File: config.mk
export PLATFORM = ihp-sg13g2
export DESIGN_NAME = srl_fifo_ctrl
export DESIGN_NICKNAME = d
export VERILOG_FILES = /design/src/rtl/srl_pkg.sv /design/src/rtl/srlvec.sv /design/src/rtl/srl_fifo_ctrl.sv
export SDC_FILE = /design/constraint.sdc
export NUM_CORES = 1
export LEC_CHECK = 0
export BUFFER_PORTS_ARGS = -buffer_cell sg13g2_buf_2
export CORE_AREA = 30 30 176 179
export DETAILED_ROUTE_END_ITERATION = 10
export DIE_AREA = 0 0 206 209
export PLACE_DENSITY = 0.75
export SYNTH_ARGS = -nofsm -noshare
export SYNTH_HDL_FRONTEND = slang
export SYNTH_SLANG_ARGS = --single-unit
export TNS_END_PERCENT = 10
File: constraint.sdc
create_clock -name clk -period 2.8 [get_ports clk]
set_input_delay 0.84 -clock clk [delete_from_list [all_inputs] [get_ports clk]]
set_output_delay 0.84 -clock clk [all_outputs]
set_load 0.005 [all_outputs]
File: src/rtl/srl_pkg.sv
// Shared sizing helpers for the SRL-based FIFO: depth and address width for the SRL16/SRL32
// primitives.
package srl_pkg;

    function automatic int unsigned srl_depth(input bit use_srl16);
        return use_srl16 ? 32'd16 : 32'd32;
    endfunction

    function automatic int unsigned srl_addr_bits(input bit use_srl16);
        return use_srl16 ? 32'd4 : 32'd5;
    endfunction

endpackage

File: src/rtl/srlvec.sv
// Vectorized SRL datapath: NBITS parallel shift registers sharing one shift enable and one
// read address. Newest entry at address 0. Contents are never reset.
module srlvec
    import srl_pkg::*;
#(
    parameter int unsigned NBITS     = 8,
    parameter              USE_SRL16 = "TRUE"
) (
    input  logic                                               clk,
    input  logic                                               ce,
    input  logic [srl_addr_bits(USE_SRL16 == "TRUE")-1:0]      a,
    input  logic [NBITS-1:0]                                   din,
    output logic [NBITS-1:0]                                   dout
);

    localparam int unsigned DEPTH = srl_depth(USE_SRL16 == "TRUE");

    logic [NBITS-1:0] sr [DEPTH];

    always_ff @(posedge clk) begin
        if (ce) begin
            sr[0] <= din;
            for (int i = 1; i < DEPTH; i++) begin
                sr[i] <= sr[i-1];
            end
        end
    end

    assign dout = sr[a];

endmodule

File: src/rtl/srl_fifo_ctrl.sv
// Shallow FIFO built on an SRL vector; owns occupancy, shift enable and read address.
// Define SRL_FIFO_OUTREG_EN to add a one-entry output register after the SRL.
module srl_fifo_ctrl
    import srl_pkg::*;
#(
    parameter int unsigned NBITS     = 8,
    parameter              USE_SRL16 = "TRUE"
) (
    input  logic                                          clk,
    input  logic                                          rst_n,
    input  logic [NBITS-1:0]                              s_data,
    input  logic                                          s_valid,
    output logic                                          s_ready,
    output logic [NBITS-1:0]                              m_data,
    output logic                                          m_valid,
    input  logic                                          m_ready,
    output logic [srl_addr_bits(USE_SRL16 == "TRUE"):0]   count,
    output logic                                          full,
    output logic                                          empty
);

    localparam bit          IS16  = (USE_SRL16 == "TRUE");
    localparam int unsigned DEPTH = srl_depth(IS16);
    localparam int unsigned AB    = srl_addr_bits(IS16);
`ifdef SRL_FIFO_OUTREG_EN
    localparam int unsigned CAP   = DEPTH + 1;
`else
    localparam int unsigned CAP   = DEPTH;
`endif
    localparam logic [AB:0] CAPV  = (AB+1)'(CAP);
    localparam logic [AB:0] ONE   = {{AB{1'b0}}, 1'b1};

    logic [AB-1:0]    ptr_q, ptr_d;
    logic [AB:0]      occ_q, occ_d;
    logic [AB:0]      count_q, count_d;
    logic             full_q, empty_q;
    logic             push, srl_pop, srl_nempty;
    logic [NBITS-1:0] srl_dout;

    assign s_ready    = ~full_q;
    assign push       = s_valid & s_ready;
    assign srl_nempty = (occ_q != '0);

    srlvec #(
        .NBITS     (NBITS),
        .USE_SRL16 (USE_SRL16)
    ) u_srlvec (
        .clk  (clk),
        .ce   (push),
        .a    (ptr_q),
        .din  (s_data),
        .dout (srl_dout)
    );

`ifdef SRL_FIFO_OUTREG_EN
    logic             rv_q, rv_d;
    logic [NBITS-1:0] rd_q;

    // Loading the register is an internal SRL pop.
    assign srl_pop = srl_nempty & (~rv_q | m_ready);

    always_comb begin
        rv_d = rv_q;
        if (srl_pop) begin
            rv_d = 1'b1;
        end else if (m_ready) begin
            rv_d = 1'b0;
        end
    end

    always_ff @(posedge clk or negedge rst_n) begin
        if (!rst_n) begin
            rv_q <= 1'b0;
        end else begin
            rv_q <= rv_d;
        end
    end

    always_ff @(posedge clk) begin
        if (srl_pop) begin
            rd_q <= srl_dout;
        end
    end

    assign m_valid = rv_q;
    assign m_data  = rd_q;
    assign count_d = occ_d + {{AB{1'b0}}, rv_d};
`else
    assign srl_pop = srl_nempty & m_ready;
    assign m_valid = srl_nempty;
    assign m_data  = srl_dout;
    assign count_d = occ_d;
`endif

    // Push+pop leaves ptr/occ alone: the shift moves the next entry into the head slot.
    always_comb begin
        ptr_d = ptr_q;
        occ_d = occ_q;
        if (push && !srl_pop) begin
            occ_d = occ_q + ONE;
            if (srl_nempty) begin
                ptr_d = ptr_q + 1'b1;
            end
        end else if (!push && srl_pop) begin
            occ_d = occ_q - ONE;
            if (occ_q > ONE) begin
                ptr_d = ptr_q - 1'b1;
            end
        end
    end

    always_ff @(posedge clk or negedge rst_n) begin
        if (!rst_n) begin
            ptr_q   <= '0;
            occ_q   <= '0;
            count_q <= '0;
            full_q  <= 1'b0;
            empty_q <= 1'b1;
        end else begin
            ptr_q   <= ptr_d;
            occ_q   <= occ_d;
            count_q <= count_d;
            full_q  <= (count_d == CAPV);
            empty_q <= (count_d == '0);
        end
    end

    assign count = count_q;
    assign full  = full_q;
    assign empty = empty_q;

endmodule

==> summary.txt, run 1 <==
Run status
  • Status: complete, but fails checks
  • Failing checks: fanout limit

Floorplan
  • Row Count: 39
  • Initial Utilization: 0.5369
  • Die Y: 209 um
  • Die area: 43050 um^2
  • Core area: 21440 um^2
  • Top-Level Pins: 29
  • Die X: 206 um
  • Well Taps: 0

Placement
  • PortBufs: 28
  • Post-DP Area: 12640 um^2
  • RD Place Congestion: 0.4785
  • Placed Cells incl. Taps: 572
  • Dpl hpwl: 11760 um

Global routing
  • Initial antenna violation count: 0
  • Vias in the first global route: 4055
  • Largest net degree at the start of global routing: 17
  • Gr usage total: 0.05319
  • Global-route wire length before repair: 26860 um
  • Total gr overflow: 0

Timing
  • Hold Vio Cnt, Final: 0
  • Tightest hold margin: 0.3120 ns
  • Fmax: 414.7 MHz
  • RSZ-0062 raised after global routing: false
  • Slew Limit Fails: 0
  • Worst-Margin Slew: 0.5281 ns
  • Fin crit period: 2.412 ns
  • Setup TNS: 0 ns
  • Clk_skew: 0.007003 ns
  • Period Utilization, post-route: 0.8613
  • Rel. slew slack: 0.7894
  • Final setup vio count: 0
  • Max-fanout violation count: 1

Synthesis
  • Yosys warns: 1
  • Top FF cell, synth: dfrbpq_1
  • Cell count after synthesis: 411
  • Synth Register Bits: 139
  • Synth cell types: 31
  • Mapped Area: 11510 um^2
  • Mean Syn Cell Area: 28.01 um^2
  • Sequential-to-total area share from yosys stat: 0.5916

Worst setup path
  • Crit path max fanout: 7
  • WP data required: 1.96 ns
  • Crit path cell chain: buf_1, buf_1, mux4_1, a22oi_1, nand2_1, buf_2
  • Crit Path Class: reg -> out
  • Crit end category: primary output
  • Critical path arrival: 1.57 ns
  • Worst path slowest cell: buf_1
  • CP top delay family: buffers and inverters
  • Crit path largest cell delay: 0.28 ns
  • WP buf/inv: 3
  • CP most frequent cell: buf_1
  • Crit start category: register

CTS
  • CTS root buffer: buf_8
  • CTS tree: done
  • Post_cts resized: 0
  • Clock sinks: 139
  • Clock-pin slew on the worst setup and hold paths: 0.03 ns
  • Worst-skew pair later-pin latency: 0.37 ns
  • H-tree Lvls: 5
  • Inserted Clock Buffers: 49
  • Post-CTS Setup Repair Bufs: 0
  • Clock tree buffer depth: 3
  • CTS Hold Bufs: 0

Detailed routing
  • Pre-antenna DRT Iters: 4
  • Initial DRC Count: 153
  • Wire per inst: 26.32 um
  • Metal2 WL: 9153 um
  • DR vias: 3662
  • Routed Metal3 length: 7233 um
  • Top sig layer: Metal4
  • Antenna-violating nets left: 0
  • WL final: 16640 um
  • Metal4 routed WL: 249 um
  • Drt drc: 0
  • DR vias/cell: 5.794

Pwr
  • Peak supply drop: 0.005056 V
  • Pleak: 566.6 nW
  • Power, Total: 8.270 mW
  • PD cells: 582.0 nW/um^2

Hold path
  • Worst Hold Class: reg -> reg

Finish
  • Synth-to-Final Area Change: 23.44%
  • Antenna cells: 0
  • Fin area: 14210 um^2
  • Fraction of layout cells with a size suffix above 1: 0.1313
  • Net total in the final layout: 635
  • Final cell count without fillers: 632

Run
  • Max Cap Viol: 0
## cell usage after synthesis (2+ instances only)
| cell type | number | area (um^2) |
|---|---|---|
| nand3_1 | 3 | 27.22 |
| xor2_1 | 3 | 43.55 |
| buf_4 | 3 | 43.55 |
| a21oi_1 | 4 | 36.29 |
| nor2b_1 | 6 | 54.43 |
| dfrbpq_1 | 139 | 6809 |
| nand4_1 | 2 | 21.77 |
| mux4_1 | 32 | 1219 |
| xnor2_1 | 5 | 72.58 |
| nand2_1 | 13 | 94.35 |
| inv_1 | 4 | 21.77 |
| and2_1 | 3 | 27.22 |
| buf_1 | 16 | 116.1 |
| or3_1 | 3 | 38.10 |
| buf_8 | 3 | 70.76 |
| a22oi_1 | 17 | 184.4 |
| buf_2 | 9 | 81.65 |
| nor2_1 | 2 | 14.52 |
| nand2b_1 | 2 | 18.14 |
| mux2_1 | 131 | 2377 |
## layout by cell type (no fill, tap or decap), drive strengths merged
master and count:
mux2 131, xor2 3, nand2b 3, nor4 2, nand2 13, nor3 1
nor2 3, nor2b 6, xnor2 5, tiehi 128, o21ai 1, dfrbpq 139
and2 3, or3 3, or2 1, a21oi 5, or4 1, buf 114
nand3 3, a22oi 17, inv 15, mux4 32, nand4 2, a221oi 1
## per-stage QoR
step                      worst slack [ns]  utilization
after floorplan                      1.053            -
after global placement              0.7361       0.5897
after detailed placement            0.7199       0.5897
after CTS                           0.3404       0.6627
after global routing                0.2692       0.6627
final                               0.3884       0.6627
## path summary, 6_finish.rpt
kind / start / end / slack (ns) / cells past startpoint
worst min-delay path: ptr_q[3]$_DFFE_PN0P_ / ptr_q[3]$_DFFE_PN0P_ / 0.31 / 1
min in group asynchronous: rst_n / full$_DFF_PN0_ / 0.67 / 1
worst max-delay path: ptr_q[0]$_DFFE_PN0P_ / m_data[5] / 0.39 / 6
worst max register to register: full$_DFF_PN0_ / u_srlvec.sr[8][0]$_DFFE_PP_ / 1.46 / 4
max in group asynchronous: rst_n / ptr_q[2]$_DFFE_PN0P_ / 1.82 / 2
worst min register to register: ptr_q[3]$_DFFE_PN0P_ / ptr_q[3]$_DFFE_PN0P_ / 0.31 / 1
## layout make-up
class	count	area, um^2
fill	940	7232
sequential	139	6809
multi-input combinational	236	4360
clock buffer	49	1504
tie	128	929.0
timing repair buffer	65	524.4
clock inverter	11	59.88
inverter	4	21.77
## registers in the layout, indices dropped and copies added (netlist names)
signal       flops
u_srlvec.sr    128
full             1
ptr_q            4
count            5
empty            1
## routing by layer
metal	track usage	vias to the layer above
Metal4	0.0005004	0
Metal1	-	1986
Metal2	0.1305	1638
Metal3	0.08595	38
Metal5	0	-
## power breakdown
part           internal [mW]  switching (mW)
logic                   1.09           0.654
registers               3.72           0.391
clock network           1.70           0.709
total                   6.51            1.75
## cell families (layout without fill, tap and decap cells)
family | after synthesis | after routing | synth area share
buffers and inverters | 35 | 129 | 0.02901
multiplexers | 163 | 163 | 0.3124
XOR/XNOR | 8 | 8 | 0.01009
AND/OR/NAND/NOR | 41 | 41 | 0.03373
other | 1 | 128 | 0.0006306
flip-flops | 139 | 139 | 0.5916
AO/OA/AOI/OAI | 24 | 24 | 0.02249
## worst register-to-register path, stage by stage, from the launching register on
cell      delay, ns
dfrbpq_1       0.19
nor2b_1        0.30
buf_1          0.25
buf_1          0.26
mux2_1         0.21
Note: power is estimated with default switching activity, not from simulation.
==> run 2: changes to the inputs <==
--- a/config.mk
+++ b/config.mk
@@ -6,11 +6,12 @@
 export NUM_CORES = 1
 export LEC_CHECK = 0
 export BUFFER_PORTS_ARGS = -buffer_cell sg13g2_buf_2
-export CORE_AREA = 30 30 176 179
+export CORE_AREA = 18 18 167 170
 export DETAILED_ROUTE_END_ITERATION = 10
-export DIE_AREA = 0 0 206 209
-export PLACE_DENSITY = 0.75
+export DIE_AREA = 0 0 185 188
+export PLACE_DENSITY = 0.74
 export SYNTH_ARGS = -nofsm -noshare
 export SYNTH_HDL_FRONTEND = slang
+export SYNTH_HIERARCHICAL = 1
 export SYNTH_SLANG_ARGS = --single-unit
 export TNS_END_PERCENT = 10
==> summary.txt, run 2 <==
CTS
  • Post-CTS Setup Repair Bufs: 0 (unchanged)
  • Clock tree buffer depth: 3 (unchanged)
  • H-tree Lvls: 5 (unchanged)
  • CTS Hold Bufs: 0 (unchanged)
  • Post_cts resized: 0 (unchanged)
  • Clock-pin slew on the worst setup and hold paths: 0.02 ns (about the same)
  • Inserted Clock Buffers: 49 (unchanged)
  • CTS tree: done
  • CTS root buffer: buf_8
  • Clock sinks: 139 (unchanged)
  • Worst-skew pair later-pin latency: 0.36 ns (about the same)

Global routing
  • Metal2 Usage GRT: 0.1756 (+0.04511)
  • Grt Metal4 use: 0 (-0.0005004)
  • Metal3 Resource Use GR: 0.09989 (+0.01394)
  • Initial antenna violation count: 0 (unchanged)
  • Vias in the first global route: 4133 (+1.9%)
  • Total gr overflow: 0 (unchanged)
  • Largest net degree at the start of global routing: 17 (unchanged)
  • Gr usage total: 0.06702 (+0.01383)
  • Global-route wire length before repair: 27070 um (+0.78%)
  • Global route hottest layer: Metal2

Placement
  • Dpl hpwl: 11700 um (-0.54%)
  • Placed Cells incl. Taps: 603 (+5.4%)
  • PortBufs: 28 (unchanged)
  • RD Place Congestion: 0.4543 (-5.1%)

Timing
  • Rel. slew slack: 0.7872 (-0.002201)
  • Clk_skew: 0.005949 ns (-0.001053 ns)
  • Fmax: 409.7 MHz (-1.2%)
  • RSZ-0062 raised after global routing: false
  • Setup TNS: 0 ns (unchanged)
  • Slew Limit Fails: 0 (unchanged)
  • Max-fanout violation count: 1 (unchanged)
  • Fin crit period: 2.441 ns (+0.02899 ns)
  • Hold Vio Cnt, Final: 0 (unchanged)
  • Period Utilization, post-route: 0.8717 (+0.01035)
  • Worst-Margin Slew: 0.5336 ns (+0.005519 ns)
  • Final setup vio count: 0 (unchanged)

Worst setup path
  • Crit path cell chain: buf_1, mux4_1, a22oi_1, nand2_1, buf_2
  • Crit end category: primary output
  • WP data required: 1.96 ns (about the same)
  • Crit path largest cell delay: 0.32 ns (+0.04 ns)
  • Crit start category: register
  • Worst path slowest cell: buf_1
  • Crit path max fanout: 8 (+1)
  • Crit Path Class: reg -> out
  • Critical path arrival: 1.60 ns (+0.03 ns)

Floorplan
  • Row Count: 39 (unchanged)
  • Die area: 34780 um^2 (-19%)
  • Initial Utilization: 0.5467 (+0.009823)
  • Die Y: 188 um (-10%)
  • Top-Level Pins: 29 (unchanged)
  • Core area: 21870 um^2 (+2.0%)
  • Die X: 185 um (-10%)
  • Well Taps: 0 (unchanged)

Detailed routing
  • DR vias: 3810 (+4.0%)
  • Pre-antenna DRT Iters: 4 (unchanged)
  • Initial DRC Count: 152 (-0.65%)
  • Wire per inst: 25.24 um (-4.1%)
  • Drt drc: 0 (unchanged)
  • DR vias/cell: 5.747 (-0.82%)
  • WL final: 16730 um (+0.57%)
  • Antenna-violating nets left: 0 (unchanged)

Finish
  • Max FFs per register: 128 (unchanged)
  • Antenna cells: 0 (unchanged)
  • Fraction of layout cells with a size suffix above 1: 0.1176 (-0.01368)
  • FF/Latch Area: 6809 um^2 (unchanged)
  • Top reg by flops: u_srlvec/sr
  • Final cell count without fillers: 663 (+4.9%)
  • Commonest non-fill, non-tap cell in the layout: dfrbpq_1
  • Synth-to-Final Area Change: 20.63%
  • Most frequent cells in the layout: dfrbpq_1 (139), mux2_1 (130), tiehi (128)
  • Filler instances: 957 (+1.8%)
  • Multi-input gate area: 4514 um^2 (+3.5%)
  • Net total in the final layout: 666 (+4.9%)

Synthesis
  • Synth area leaders: dfrbpq_1 (57%), mux2_1 (20%), mux4_1 (10%), buf_16 (1.9%), buf_4 (1.8%)
  • Synth cell types: 29 (-6.5%)
  • Cell with the most instances after synthesis: dfrbpq_1
  • Mapped Area: 11950 um^2 (+3.8%)
  • Yosys top cell area share: 0.5697 (-0.02191)
  • Yosys warns: 4 (+3)
  • Cell count after synthesis: 435 (+5.8%)
  • Post-synth top cells: dfrbpq_1 (139), mux2_1 (130), mux4_1 (32), a22oi_1 (19), buf_4 (15)
  • Top FF cell, synth: dfrbpq_1
  • Synth Register Bits: 139 (unchanged)
  • Largest area contributor in the netlist: dfrbpq_1
  • Sequential-to-total area share from yosys stat: 0.5697 (-0.02191)
  • Mean Syn Cell Area: 27.48 um^2 (-1.9%)

Pwr
  • Sw frac: 0.2166 (+0.004372)
  • Clock Power Share: 0.282 (-0.010)
  • Combinational share of power: 0.223 (+0.012)
  • Peak supply drop: 0.005087 V (+0.61%)
  • Internal power: 6.679 mW (+2.5%)
  • NetSw: 1.846 mW (+5.2%)
  • PD cells: 591.3 nW/um^2 (+1.6%)
  • Reg power frac: 0.495 (-0.002)
  • Pleak: 581.8 nW (+2.7%)

Run
  • Max Cap Viol: 0 (unchanged)

Run status
  • Status: complete, but fails checks
  • Failing checks: fanout limit

Hold path
  • Worst Hold Class: reg -> reg
## run 2: logic make-up (layout without fill, tap and decap cells)
group                     Yosys count  in the layout  share of synthesized area
muxes                             162            162                     0.2994
AOI/OAI and AO/OA                  38             38                    0.03167
other                               1            128                  0.0006072
DFF                               139            139                     0.5697
buffers and inverters              37            138                    0.05207
and+or+nand+nor                    52             52                    0.03932
xor gates and xnor gates            6              6                   0.007286
## run 2: critical path: cells and delay by family (launching register included)
| kind | cells | cell delay, ns |
|---|---|---|
| buf+inv | 2 | 0.42 |
| mux | 1 | 0.32 |
| flops | 1 | 0.30 |
| compound gates | 1 | 0.10 |
| simple gates | 1 | 0.10 |
## run 2: power by group through the flow
stage | sequential (mW) | clock, mW | combinational [mW]
6_report | 4.22 | 2.40 | 1.90
3_3_place_gp | 4.22 | 0 | 1.87
2_1_floorplan | 4.11 | 0 | 1.63
5_1_grt | 4.32 | 2.52 | 2.06
4_1_cts | 4.24 | 2.43 | 1.92
3_5_place_dp | 4.25 | 0 | 1.90
## run 2: worst paths after layout
kind / slack, ns / endpoint / cells past startpoint / start
worst max-delay path: 0.36 / m_data[2] / 5 / ptr_q[2]$_DFFE_PN0P_
worst min-delay path: 0.32 / u_srlvec/sr[15][3]$_DFFE_PP_ / 1 / u_srlvec/sr[15][3]$_DFFE_PP_
worst max register to register: 1.27 / u_srlvec/sr[5][1]$_DFFE_PP_ / 6 / full$_DFF_PN0_
worst min register to register: 0.32 / u_srlvec/sr[15][3]$_DFFE_PP_ / 1 / u_srlvec/sr[15][3]$_DFFE_PP_
max in group asynchronous: 1.83 / count[2]$_DFF_PN0_ / 2 / rst_n
min in group asynchronous: 0.70 / ptr_q[3]$_DFFE_PN0P_ / 1 / rst_n
## run 2: final cells by class
type                    instances  area share
flip-flops and latches        139      0.4723
tie cells                     128     0.06443
clock inverters                11    0.004153
inverters                       8    0.003020
repair buffers                 70     0.03876
clock buffers                  49      0.1043
multi-input cells             258      0.3131
## run 2: metrics by stage
step | hold WS, ns | utilization | cell area [um^2] | setup slack [ns] | power, mW
after floorplan | 0.2880 | - | 12880 | 1.074 | 5.737
after global placement | 0.3099 | 0.5879 | 12860 | 0.6661 | 6.089
after detailed placement | 0.3121 | 0.5879 | 12860 | 0.6102 | 6.154
after CTS | 0.3190 | 0.6594 | 14420 | 0.3176 | 8.589
after global routing | 0.3249 | 0.6594 | 14420 | 0.2481 | 8.903
final | 0.3171 | 0.6594 | 14420 | 0.3594 | 8.526
## run 2: per-layer routing
layer,routed length [um],part of all wire
Metal3,6986,0.42
Metal2,9139,0.55
Metal4,581,0.035
Metal5,24,0.0014
==> run 3: changes to the inputs <==
--- a/config.mk
+++ b/config.mk
@@ -6,10 +6,11 @@
 export NUM_CORES = 1
 export LEC_CHECK = 0
 export BUFFER_PORTS_ARGS = -buffer_cell sg13g2_buf_2
-export CORE_AREA = 18 18 167 170
+export CORE_AREA = 18 18 175 162
 export DETAILED_ROUTE_END_ITERATION = 10
-export DIE_AREA = 0 0 185 188
-export PLACE_DENSITY = 0.74
+export DIE_AREA = 0 0 193 180
+export PLACE_DENSITY = 0.75
+export SKIP_CTS_REPAIR_TIMING = 1
 export SYNTH_ARGS = -nofsm -noshare
 export SYNTH_HDL_FRONTEND = slang
 export SYNTH_HIERARCHICAL = 1
==> constraint.sdc (replaced) <==
create_clock -name clk -period 3.1 [get_ports clk]
set_input_delay 0.93 -clock clk [delete_from_list [all_inputs] [get_ports clk]]
set_output_delay 0.93 -clock clk [all_outputs]
set_load 0.005 [all_outputs]
==> summary.txt, run 3 (same netlist as run 2, synthesis figures left out) <==
Pwr
  • Clock Power Share: 0.283 (about the same)
  • Internal power: 6.032 mW (-9.7%)
  • Power, Total: 7.741 mW (-9.2%)
  • PD cells: 537.3 nW/um^2 (-9.1%)
  • Peak supply drop: 0.006414 V (+26%)
  • Reg power frac: 0.493 (-0.002)
  • Combinational share of power: 0.224 (about the same)
  • Pleak: 580.6 nW (-0.22%)
  • Sw frac: 0.2207 (+0.004095)
  • NetSw: 1.708 mW (-7.5%)

Worst setup path
  • CP endpoint: m_data[7]
  • Crit path cell chain: buf_2, buf_1, mux4_1, a22oi_1, nand2_1, buf_2
  • Crit path largest cell delay: 0.32 ns (about the same)
  • Depth of the most critical reg-to-reg path: 6 (unchanged)
  • Crit path max fanout: 8 (unchanged)
  • Reg-to-Reg Start: full$_DFF_PN0_
  • Flop2flop setup slack: 1.51 ns (+0.24 ns)
  • Critical path arrival: 1.73 ns (+0.13 ns)
  • Crit end category: primary output
  • Worst R2R End: u_srlvec/sr[5][5]$_DFFE_PP_
  • CP most frequent cell: buf_2
  • Critical Path Start: ptr_q[2]$_DFFE_PN0P_
  • WP data required: 2.17 ns (+0.21 ns)
  • Worst path slowest cell: buf_1
  • Crit Path Class: reg -> out
  • Crit start category: register

Global routing
  • Total gr overflow: 0 (unchanged)
  • Vias in the first global route: 4207 (+1.8%)
  • Largest net degree at the start of global routing: 17 (unchanged)
  • Gr usage total: 0.07069 (+0.003667)
  • Initial antenna violation count: 0 (unchanged)
  • Global-route wire length before repair: 28560 um (+5.5%)

Timing
  • Final setup vio count: 0 (unchanged)
  • Rel. slew slack: 0.7782 (-0.009010)
  • Final worst slack: 0.4425 ns (+0.08314 ns)
  • RSZ-0062 raised after global routing: false
  • Fin crit period: 2.657 ns
  • Fmax: 376.3 MHz
  • Slew Limit Fails: 0 (unchanged)
  • Setup TNS: 0 ns (unchanged)
  • Period Utilization, post-route: 0.8573
  • Clk_skew: 0.007413 ns (+0.001464 ns)
  • Max-fanout violation count: 1 (unchanged)
  • Worst-Margin Slew: 0.5562 ns (+0.02259 ns)
  • Hold Vio Cnt, Final: 0 (unchanged)

Placement
  • Dpl hpwl: 12360 um (+5.7%)
  • RD Place Congestion: 0.4551 (+0.18%)
  • Worst slack at placement: 0.7657 ns (+0.1555 ns)
  • PortBufs: 28 (unchanged)
  • Post-DP Area: 12840 um^2 (about the same)

Finish
  • Top reg by flops: u_srlvec/sr
  • Fin area: 14410 um^2 (about the same)
  • Antenna cells: 0 (unchanged)
  • Most frequent cells in the layout: dfrbpq_1 (139), mux2_1 (130), tiehi (128)
  • Fraction of layout cells with a size suffix above 1: 0.1210 (+0.003382)
  • Post-layout util: 0.6583 (-0.001098)
  • Max FFs per register: 128 (unchanged)
  • FF/Latch Area: 6809 um^2 (unchanged)
  • Commonest non-fill, non-tap cell in the layout: dfrbpq_1
  • Filler instances: 979 (+2.3%)
  • Multi-input gate area: 4514 um^2 (unchanged)
  • Net total in the final layout: 664 (-0.30%)
  • Synth-to-Final Area Change: 20.54% (about the same)

Floorplan
  • Die Y: 180 um (-4.3%)
  • Die X: 193 um (+4.3%)
  • Initial Utilization: 0.5462 (about the same)
  • Die area: 34740 um^2 (-0.12%)
  • Well Taps: 0 (unchanged)
  • Core area: 21890 um^2 (about the same)
  • Row Count: 37 (-5.1%)
  • Top-Level Pins: 29 (unchanged)

Detailed routing
  • Metal2 WL: 9751 um (+6.7%)
  • Initial DRC Count: 238 (+57%)
  • DR vias/cell: 5.802 (+0.96%)
  • Routed Metal3 length: 7535 um (+7.9%)
  • DR vias: 3835 (+0.66%)
  • WL final: 17570 um (+5.0%)
  • Drt drc: 0 (unchanged)
  • Pre-antenna DRT Iters: 4 (unchanged)
  • Wire per inst: 26.58 um (+5.3%)
  • Antenna-violating nets left: 0 (unchanged)
  • Metal4 routed WL: 261 um (-55%)

Hold path
  • Worst Hold Class: reg -> reg

CTS
  • CTS root buffer: buf_8
  • Clock-pin slew on the worst setup and hold paths: 0.02 ns (about the same)
  • H-tree Lvls: 5 (unchanged)
  • Worst-skew pair later-pin latency: 0.37 ns (about the same)
  • Clock tree buffer depth: 3 (unchanged)
  • CTS tree: done
  • Inserted Clock Buffers: 49 (unchanged)
  • Clock sinks: 139 (unchanged)

Run status
  • Failing checks: fanout limit
  • Status: complete, but fails checks

Run
  • Max Cap Viol: 0 (unchanged)
-- run 3: cell count changes in the layout (fill, tap and decap cells not counted) --
cell	delta
buf_2	+2
buf_1	-4
-- run 3: cell type report --
class,count,share of cell area
Inverter,8,0.003022
Tie cell,128,0.06448
Timing Repair Buffer,68,0.03803
Clock inverter,11,0.004156
Sequential cell,139,0.4726
Multi-Input combinational cell,258,0.3133
Clock buffer,49,0.1044
-- run 3: metal layers --
metal / part of all wire / track usage
Metal3: 0.43 / 0.1130
Metal2: 0.56 / 0.1753
Metal4: 0.015 / 0
Metal5: 0.0010 / 0
-- run 3: through the flow --
step | cells | hold slack (ns)
after floorplan | 562 | 0.2880
final | 661 | 0.3192
after CTS | 661 | 0.3204
after global routing | 661 | 0.3248
after global placement | 601 | 0.3008
after detailed placement | 601 | 0.3139
-- run 3: how the worst min path moves through the flow --
stage	start	end	slack, ns	cells past startpoint
finish	u_srlvec/sr[15][3]$_DFFE_PP_	u_srlvec/sr[15][3]$_DFFE_PP_	0.32	1
global route	u_srlvec/sr[9][6]$_DFFE_PP_	u_srlvec/sr[10][6]$_DFFE_PP_	0.32	1
CTS	u_srlvec/sr[15][3]$_DFFE_PP_	u_srlvec/sr[15][3]$_DFFE_PP_	0.32	1
detailed placement	u_srlvec/sr[15][3]$_DFFE_PP_	u_srlvec/sr[15][3]$_DFFE_PP_	0.31	1
global placement	ptr_q[3]$_DFFE_PN0P_	ptr_q[3]$_DFFE_PN0P_	0.30	1
floorplan	ptr_q[3]$_DFFE_PN0P_	ptr_q[3]$_DFFE_PN0P_	0.29	1
-- run 3: worst max-delay path: cells and delay by family, from the launching register on --
| family | cells | cell delay, ns |
|---|---|---|
| buffers and inverters | 3 | 0.64 |
| muxes | 1 | 0.31 |
| DFF | 1 | 0.24 |
| and+or+nand+nor | 1 | 0.08 |
| AOI/OAI and AO/OA | 1 | 0.10 |
-- run 3: power groups by stage --
stage          Sequential, mW  Combinational (mW)  Clock [mW]
6_report                 3.82                1.73        2.19
3_5_place_dp             3.85                1.72           0
5_1_grt                  3.90                1.88        2.31
2_1_floorplan            3.71                1.47           0
4_1_cts                  3.83                1.75        2.21
3_3_place_gp             3.81                1.70           0
